==> config.mk <==
export PLATFORM = asap7
export DESIGN_NAME = shared_ram_arbiter
export DESIGN_NICKNAME = d
export VERILOG_FILES = /design/src/rtl/shared_ram_arbiter.sv
export SDC_FILE = /design/constraint.sdc
export NUM_CORES = 1
export LEC_CHECK = 0
export BUFFER_PORTS_ARGS = -buffer_cell BUFx2_ASAP7_75t_R
export CORE_AREA = 1.2 1.2 11 11.2
export CORNER = BC
export DETAILED_ROUTE_END_ITERATION = 10
export DIE_AREA = 0 0 12.2 12.4
export PLACE_DENSITY_LB_ADDON = 0.08
export SLEW_MARGIN = 15
export SYNTH_ARGS = -nofsm -noshare
export SYNTH_HDL_FRONTEND = slang
export SYNTH_SLANG_ARGS = --single-unit
==> constraint.sdc <==
# times in ps, capacitances in fF
create_clock -name clock -period 245 [get_ports clock]
set_clock_uncertainty 5 [all_clocks]
set_input_delay 24.5 -clock clock [delete_from_list [all_inputs] [get_ports clock]]
set_output_delay 24.5 -clock clock [all_outputs]
set_load 0.5 [all_outputs]
==> src/rtl/shared_ram_arbiter.sv <==
// Round-robin arbiter with bounded lock, time-sharing one single-port RAM
// (one-cycle read latency) between a master and a slave requester.
module shared_ram_arbiter #(
  parameter int ADDR_W   = 6,
  parameter int DATA_W   = 8,
  parameter int MAX_LOCK = 4
) (
  input  logic              clock,
  input  logic              reset,
  input  logic              m_req,
  input  logic              m_we,
  input  logic              m_lock,
  input  logic [ADDR_W-1:0] m_addr,
  input  logic [DATA_W-1:0] m_wdata,
  output logic              m_gnt,
  output logic              m_rvalid,
  output logic [DATA_W-1:0] m_rdata,
  input  logic              s_req,
  input  logic              s_we,
  input  logic              s_lock,
  input  logic [ADDR_W-1:0] s_addr,
  input  logic [DATA_W-1:0] s_wdata,
  output logic              s_gnt,
  output logic              s_rvalid,
  output logic [DATA_W-1:0] s_rdata,
  output logic              ram_en,
  output logic              ram_we,
  output logic [ADDR_W-1:0] ram_addr,
  output logic [DATA_W-1:0] ram_wdata,
  input  logic [DATA_W-1:0] ram_rdata
);

  localparam int CW = (MAX_LOCK < 1) ? 1 : $clog2(MAX_LOCK + 1);
  localparam logic [CW-1:0] LOCK_LIM = CW'(MAX_LOCK);

  typedef enum logic [1:0] {IDLE, ISSUE, CAPTURE} state_t;

  state_t            r_state, w_next;
  logic              r_last;       // 0 = master, 1 = slave; also the current winner
  logic              r_win_lock;
  logic [CW-1:0]     r_lock_cnt;
  logic              r_ram_en, r_ram_we;
  logic [ADDR_W-1:0] r_ram_addr;
  logic [DATA_W-1:0] r_ram_wdata;
  logic              r_m_rvalid, r_s_rvalid;
  logic [DATA_W-1:0] r_m_rdata, r_s_rdata;

  logic          w_any, w_both, w_keep, w_sel, w_sel_lock, w_arb;
  logic [CW-1:0] w_cnt_nxt;

  // Arbitration: single requester, then bounded lock, then round-robin.
  always_comb begin
    w_any      = m_req | s_req;
    w_both     = m_req & s_req;
    w_keep     = w_both & r_win_lock & (r_lock_cnt < LOCK_LIM);
    w_sel      = 1'b0;
    if (!w_both)     w_sel = s_req;
    else if (w_keep) w_sel = r_last;
    else             w_sel = ~r_last;
    w_sel_lock = w_sel ? s_lock : m_lock;
    w_cnt_nxt  = r_lock_cnt;
    if ((w_sel != r_last) || !w_sel_lock) w_cnt_nxt = '0;
    else if (w_keep)                      w_cnt_nxt = r_lock_cnt + 1'b1;
    w_arb      = (r_state == IDLE) && w_any;
  end

  always_comb begin
    w_next = r_state;
    m_gnt  = 1'b0;
    s_gnt  = 1'b0;
    case (r_state)
      IDLE:    if (w_any) w_next = ISSUE;
      ISSUE: begin
        m_gnt  = ~r_last;
        s_gnt  = r_last;
        w_next = r_ram_we ? IDLE : CAPTURE;
      end
      CAPTURE: w_next = IDLE;
      default: w_next = IDLE;
    endcase
  end

  always_ff @(posedge clock or posedge reset) begin
    if (reset) begin
      r_state     <= IDLE;
      r_last      <= 1'b1;
      r_win_lock  <= 1'b0;
      r_lock_cnt  <= '0;
      r_ram_en    <= 1'b0;
      r_ram_we    <= 1'b0;
      r_ram_addr  <= '0;
      r_ram_wdata <= '0;
      r_m_rvalid  <= 1'b0;
      r_s_rvalid  <= 1'b0;
      r_m_rdata   <= '0;
      r_s_rdata   <= '0;
    end else begin
      r_state    <= w_next;
      r_ram_en   <= w_arb;
      r_m_rvalid <= (r_state == CAPTURE) && !r_last;
      r_s_rvalid <= (r_state == CAPTURE) && r_last;
      if (w_arb) begin
        r_last      <= w_sel;
        r_win_lock  <= w_sel_lock;
        r_lock_cnt  <= w_cnt_nxt;
        r_ram_we    <= w_sel ? s_we    : m_we;
        r_ram_addr  <= w_sel ? s_addr  : m_addr;
        r_ram_wdata <= w_sel ? s_wdata : m_wdata;
      end
      if (r_state == CAPTURE) begin
        if (r_last) r_s_rdata <= ram_rdata;
        else        r_m_rdata <= ram_rdata;
      end
    end
  end

  assign ram_en    = r_ram_en;
  assign ram_we    = r_ram_we;
  assign ram_addr  = r_ram_addr;
  assign ram_wdata = r_ram_wdata;
  assign m_rvalid  = r_m_rvalid;
  assign s_rvalid  = r_s_rvalid;
  assign m_rdata   = r_m_rdata;
  assign s_rdata   = r_s_rdata;

endmodule

==> reports/summary.txt, run 1 <==
outcome - finished, final reports clean
Period minus WS final - 199 ps
CTS tree - done
number of global-route vias before repair - 2651
NumNets Final - 411
final hold vios - 0
share of cells above drive strength 1 - 55.7%
Min-Delay Endpoint - m_rdata[0]
CTS-repair resized insts - 0
M4 WL post-DR - 69 µm
first-pass GRT wire length - 1250 µm
Critical Path Start Type - flip-flop
CTS Buffer Depth - 2
GRT Overall Usage - 6.46%
worst reg2reg endpoint - ram_wdata[6]
TNS Setup - 0 ps
root buf cell - BUFx2
sequential element share of the synthesized area - 41.4%
antenna-violating nets left - 0
top sig layer - M5
Avg Inst Size Synth - 0.150 µm²
total clock sinks - 41
Core Util, Final - 49.9%
Routed WL per cell - 1.79 µm
Clk pwr share - 12.3%
Post-DP HPWL - 592 µm
wire length on M2 - 302 µm
Clock Latency Late Sink - 40 ps
Static Leak - 0.0223 µW
initial core utilization - 39.8%
Layout area overhead - 25.5%
PortBufs - 79
fin crit share - 81.2%
fill cell count - 522
post-CTS setup buffer count - 0
top_reg_cell synth - DFFASRHQNx1
wire length on M3 - 381 µm
H-tree depth - 2
WHS - 2.01 ps
# Max-Cap Violations - 0
Seq pwr share - 35.7%
largest net degree at the start of global routing - 22
RSZ-0062 raised after global routing - no
Via-to-Cell Ratio - 5.95
I/O Pins - 80
async set-or-reset flop fraction in the synthesized netlist - 100%
Reg2Reg Depth - 4
gr ovfl total - 0
Slew headroom - 61.6%
Arrival @ worst endpoint - 221 ps
Vias - 2618
reg-to-reg setup timing slack - 46 ps
first-pass detailed-route iteration total - 2
peak supply drop - 6.99 mV
min-delay worst type - primary input to flip-flop
Max Freq - 5030 MHz
critical path fanouts, max - 16
Finish-stage setup viols - 0
switch share - 35.3%
core area - 94.5 µm²
CP endpoint kind - flip-flop
Slew @ Worst Pin - 123 ps
combinational group share of total power - 52.1%
Max Slew Vio Count - 0
Pint - 905 µW
Hold Startpoint - ram_rdata[0]
die width - 12.2 µm
Hold Path Cell Cnt - 3
CTS clk-pin slew, worst paths - 28 ps
Worst Path Required - 267 ps
row count - 36
FF-to-FF Start - r_lock_cnt[2]
WS Path Type - flip-flop to flip-flop
ant diodes - 0
synthesized flop and latch total - 41
Die H - 12.4 µm
Routability Congestion - 0.508
CTS Buf Count - 5
PwrDens - 29700 nW/µm²
Synth Instances - 250
area of the mapped netlist - 37.6 µm²
synth warn - 1
drc violations - 0
Die ar. - 151 µm²
post-synth cell types - 28
Routed WL - 788 µm
DRT iter0 DRCs - 49
Psw - 494 µW
## cell type report
| class | count | area, µm² | share of cell area [%] |
|---|---|---|---|
| multi-input combinational | 143 | 18.2 | 38.5 |
| inverter | 47 | 2.11 | 4.48 |
| tap | 72 | 2.10 | 4.45 |
| sequential | 41 | 15.5 | 33.0 |
| tie | 41 | 1.79 | 3.80 |
| timing repair buffer | 88 | 6.53 | 13.8 |
| clock buffer | 8 | 0.904 | 1.92 |
## cells in the mapped netlist (all sizes together), types with 3 or more instances
| cell | n | area share [%] |
|---|---|---|
| DFFASRHQN | 41 | 41 |
| AND3 | 6 | 1.4 |
| OA211 | 17 | 5.3 |
| OA31 | 32 | 19 |
| OA21 | 18 | 4.9 |
| BUF | 18 | 4.5 |
| INV | 47 | 5.6 |
| OR2 | 16 | 3.7 |
| AND2 | 18 | 4.2 |
| OR3 | 3 | 0.70 |
| NAND2 | 17 | 4.1 |
## cells in the final DEF (no fill, tap or decap), drive strengths merged
master and n:
BUF 96, INV 47, DFFASRHQN 41, TIEHI 41, OA31 32, OA21 18, AND2 18, OA211 17
NAND2 17, OR2 16, AND3 6, OR3 3, OAI21 2, AO21 2, AND4 2, AND5 2
AO221 2, OR4 2, AO31 1, AO211 1, OR5 1, AOI21 1
## registers in the layout (all words and copies together), names as in the netlist
register and count:
s_rvalid 1, m_rvalid 1, r_last 1, ram_addr 6
r_state 2, m_rdata 8, r_lock_cnt 3, r_win_lock 1
ram_we 1, ram_wdata 8, s_rdata 8, ram_en 1
## power groups by stage
stage	combinational, µW	sequential [µW]	clock (µW)
floorplan	558	508	0
global placement	733	508	0
detailed placement	736	509	0
CTS	738	501	174
global route	771	507	182
finish	729	499	172
## cells by family (layout without fill, tap and decap cells)
logic type             count (synthesis)  in the layout  share of synthesized area [%]
and+or+nand+nor                       67             67                           16.2
other                                  1             41                          0.116
DFF                                   41             41                           41.4
buffers and inverters                 65            143                           10.1
AOI/OAI and AO/OA                     76             76                           32.2
## critical path: stages, from the launching register on
cell and delay [ps]:
DFFASRHQNx1 57, INVx1 22, OA21x2 50, OA31x2 32, OA31x2 19
## worst max-delay path by stage
stage                              from           end  slack [ps]  cells after the start
after floorplan                  r_last  ram_wdata[0]          53                      6
after global placement       r_win_lock  ram_wdata[3]          53                      4
after detailed placement  r_lock_cnt[2]  ram_wdata[7]          51                      4
after CTS                 r_lock_cnt[2]  ram_wdata[6]          47                      4
after global routing      r_lock_cnt[2]  ram_wdata[6]          40                      4
final                     r_lock_cnt[2]  ram_wdata[6]          46                      4
## stage by stage
step / instances / cell area [µm²] / worst slack (ps) / total power, µW
2_1_floorplan: 290 / 39.3 / 52.8 / 1070
3_3_place_gp: 431 / 46.2 / 52.7 / 1240
3_5_place_dp: 431 / 46.2 / 50.9 / 1250
4_1_cts: 439 / 47.1 / 46.5 / 1410
5_1_grt: 440 / 47.2 / 40.3 / 1460
6_report: 440 / 47.2 / 46.2 / 1400
## routing by layer
| layer | GRT usage [%] | vias up |
|---|---|---|
| M3 | 13.2 | 135 |
| M4 | 2.96 | 40 |
| M5 | 2.06 | 0 |
| M2 | 13.4 | 1410 |
| M6 | 0 | 0 |
| M7 | 0 | - |
| M1 | - | 1033 |
## repair_timing
| item | CTS | global route |
|---|---|---|
| hold endpoints to repair | 0 | 2 |
| hold buffers | 0 | 1 |
| setup endpoints to repair | 0 | 0 |
(Power assumes the default switching activity.)
==> run 2: changes to the inputs <==
--- a/config.mk
+++ b/config.mk
@@ -5,11 +5,12 @@
 export SDC_FILE = /design/constraint.sdc
 export NUM_CORES = 1
 export LEC_CHECK = 0
+export ABC_AREA = 1
 export BUFFER_PORTS_ARGS = -buffer_cell BUFx2_ASAP7_75t_R
-export CORE_AREA = 1.2 1.2 11 11.2
+export CORE_AREA = 1.2 1.2 10.3 10.5
 export CORNER = BC
 export DETAILED_ROUTE_END_ITERATION = 10
-export DIE_AREA = 0 0 12.2 12.4
+export DIE_AREA = 0 0 11.5 11.7
 export PLACE_DENSITY_LB_ADDON = 0.08
 export SLEW_MARGIN = 15
 export SYNTH_ARGS = -nofsm -noshare
==> constraint.sdc (replaced) <==
# times in ps, capacitances in fF
create_clock -name clock -period 165 [get_ports clock]
set_clock_uncertainty 5 [all_clocks]
set_input_delay 16.5 -clock clock [delete_from_list [all_inputs] [get_ports clock]]
set_output_delay 16.5 -clock clock [all_outputs]
set_load 0.5 [all_outputs]
==> run 2 against run 1 <==
The flow now finishes with violations (setup timing). Global-route usage rose by 0.43 points. First-iteration DRC count fell by 6.1%. Final cell count rose by 15%. Critical endpoint is now r_lock_cnt[2]. Combinational power rose by 69%. Cell area rose by 6.2%. Non-clock buffer count rose by 78. Synthesized cell count fell by 6.0%.
==> reports/summary.txt, run 2 <==
commonest non-fill, non-tap cell in the layout - BUFx2
ranking of synthesized cells by area - DFFASRHQNx1 (48%), AO21x1 (8.9%), NOR2x1 (7.0%), INVx1 (6.2%), OA21x2 (5.0%)
Via-to-Cell Ratio - 5.48
M4 Use GR - 1.64%
Core Util, Final - 62.3%
Min-Delay Endpoint - ram_addr[3]
total clock sinks - 41
synthesized flop and latch total - 41
Layout Cells excl Fill - 504
Die ar. - 135 µm²
area of the mapped netlist - 32.3 µm²
Critical Path Start Type - flip-flop
M2 Resource Use GR - 15.3%
WS Path Type - flip-flop to flip-flop
# Max-Cap Violations - 0
Vias - 2761
GRT Overall Usage - 6.89%
Top Family by Delay on Critical Path - compound AO/OA/AOI/OAI gates
Post-Place Cells - 437
initial core utilization - 40.2%
post-synth cell types - 23
largest net degree at the start of global routing - 28
Static Leak - 0.0250 µW
antenna-violating nets left - 0
worst reg2reg endpoint - r_lock_cnt[2]
I/O Pins - 80
Slowest-stage cell, CP - DFFASRHQNx1
PortBufs - 79
Routed WL per cell - 1.49 µm
Final WS setup - -28.8 ps
Layout area overhead - 54.9%
Worst path depth - 10
Finish-stage setup viols - 29
Hold Startpoint - s_addr[3]
Synth Instances - 235
CTS clk-pin slew, worst paths - 29 ps
gr ovfl total - 0
Worst Path Required - 200 ps
sequential element share of the synthesized area - 48.1%
PwrDens - 42800 nW/µm²
outcome - finished with violations
Avg Inst Size Synth - 0.138 µm²
crit path cell chain - BUFx3, OAI21x1, INVx4, NAND2x2, AOI21x1, OAI21x1, BUFx3, NOR2x1, NAND2x1, NAND2x1
commonest cells in the netlist - INVx1 (46), DFFASRHQNx1 (41), AO21x1 (33), NOR2x1 (26), OA21x2 (16)
Routability Congestion - 0.526
first-pass GRT wire length - 1210 µm
row count - 33
Slew headroom - 78.2%
post-synth top area share - 48.1%
drc violations - 0
root buf cell - BUFx2
CTS tree - done
placed cell area - 43.8 µm²
M3 Usage GRT - 13.4%
top-count cell post-synth - INVx1
most frequent cells in the layout - BUFx2 (131), INVx1 (45), DFFASRHQNx1 (41), TIEHIx1 (41), AO21x1 (33)
reg-to-reg setup timing slack - -29 ps
number of global-route vias before repair - 2654
Period minus WS final - 194 ps
Bufs and invs on worst path - 3
DRT iter0 DRCs - 46
die width - 11.5 µm
top_reg_cell synth - DFFASRHQNx1
synth warn - 1
worst stage delay on the critical path - 49 ps
CTS Buf Count - 5
FF-to-FF Start - r_last
violated checks - setup timing
most crowded layer after global routing - M2
Arrival @ worst endpoint - 229 ps
Routed WL - 750 µm
Post-DP HPWL - 548 µm
post-synth top area cell - DFFASRHQNx1
ant diodes - 0
async set-or-reset flop fraction in the synthesized netlist - 100%
Max Freq - 5160 MHz
final hold vios - 0
min-delay worst type - primary input to flip-flop
CP endpoint kind - flip-flop
Slew @ Worst Pin - 69.7 ps
CTS Buffer Depth - 2
Final Cell Area - 50.1 µm²
peak supply drop - 10.2 mV
first-pass detailed-route iteration total - 2
share of cells above drive strength 1 - 49.5%
NumNets Final - 481
Hold Path Cell Cnt - 4
Max Slew Vio Count - 0
RSZ-0062 raised after global routing - yes
fin crit share - 117%
H-tree depth - 2
Die H - 11.7 µm
core area - 80.4 µm²
Reg2Reg Depth - 10
Clock Latency Late Sink - 40 ps
critical path fanouts, max - 4
==> run 2: changes by cell type after synthesis, moves of 9 or more <==
cell	change
OA31x2	-32
AO21x1	+31
NOR2x1	+26
AND2x2	-17
OA211x2	-17
OR2x2	-16
AO22x2	+9
==> run 2: what timing repair did <==
item | CTS | global route
gates cloned | 0 | 2
endpoints found under the setup margin | 28 | 26
pin swaps | 2 | 18
hold endpoints to repair | 73 | 0
setup buffers | 2 | 6
hold buffers | 49 | 0
resized for setup | 6 | 18
==> run 2: per-stage QoR <==
| stage | hold slack [ps] | TNS, ps | total power, µW | setup WS [ps] |
|---|---|---|---|---|
| 4_1_cts | 1.71 | -503 | 2070 | -28.9 |
| 5_1_grt | 0.482 | -714 | 2240 | -36.3 |
| 3_5_place_dp | 27.7 | -440 | 1800 | -23.2 |
| 2_1_floorplan | 14.4 | -463 | 1450 | -29.2 |
| 3_3_place_gp | 27.5 | -403 | 1790 | -20.7 |
| 6_report | 3.05 | -522 | 2150 | -28.8 |
==> run 2: worst min-delay path: stages <==
cell and delay [ps]:
BUFx2 11, BUFx2 12, AO21x1 11, AO22x1 13
==> run 2: worst max-delay path by stage <==
stage	end	slack (ps)	from
CTS	r_lock_cnt[0]	-29	r_last
global placement	r_lock_cnt[2]	-21	r_win_lock
finish	r_lock_cnt[2]	-29	r_last
floorplan	r_lock_cnt[0]	-29	r_lock_cnt[2]
detailed placement	r_lock_cnt[0]	-23	r_win_lock
global route	r_lock_cnt[0]	-36	r_win_lock
==> run 2: power by group <==
| group | internal, µW | total (µW) | switching, µW |
|---|---|---|---|
| Clock | 89.1 | 216 | 127 |
| Combinational | 693 | 1230 | 535 |
| Sequential | 603 | 702 | 99.3 |
==> run 2: cell families (layout without fill, tap and decap cells) <==
| group | after synthesis | count (layout) | synth area share (%) |
|---|---|---|---|
| other cells | 1 | 41 | 0.135 |
| buf+inv | 59 | 222 | 9.74 |
| xor+xnor | 2 | 2 | 0.992 |
| simple gates | 54 | 54 | 15.6 |
| flops | 41 | 41 | 48.1 |
| compound gates | 78 | 78 | 25.5 |
==> run 2: cell type report <==
class / instances / area [µm²]
Multi-Input combinational cell: 134 / 14.1
Tie cell: 41 / 1.79
Clock inverter: 2 / 0.146
Fill cell: 461 / 30.3
Inverter: 48 / 2.22
Clock buffer: 6 / 0.598
Tap cell: 66 / 1.92
Timing Repair Buffer: 166 / 13.7
Sequential cell: 41 / 15.5
==> run 2: per-layer routing <==
layer	routed length (µm)	up-vias
M5	58	0
M4	51	59
M1	-	1108
M2	281	1448
M7	0	-
M3	358	146
M6	0	0
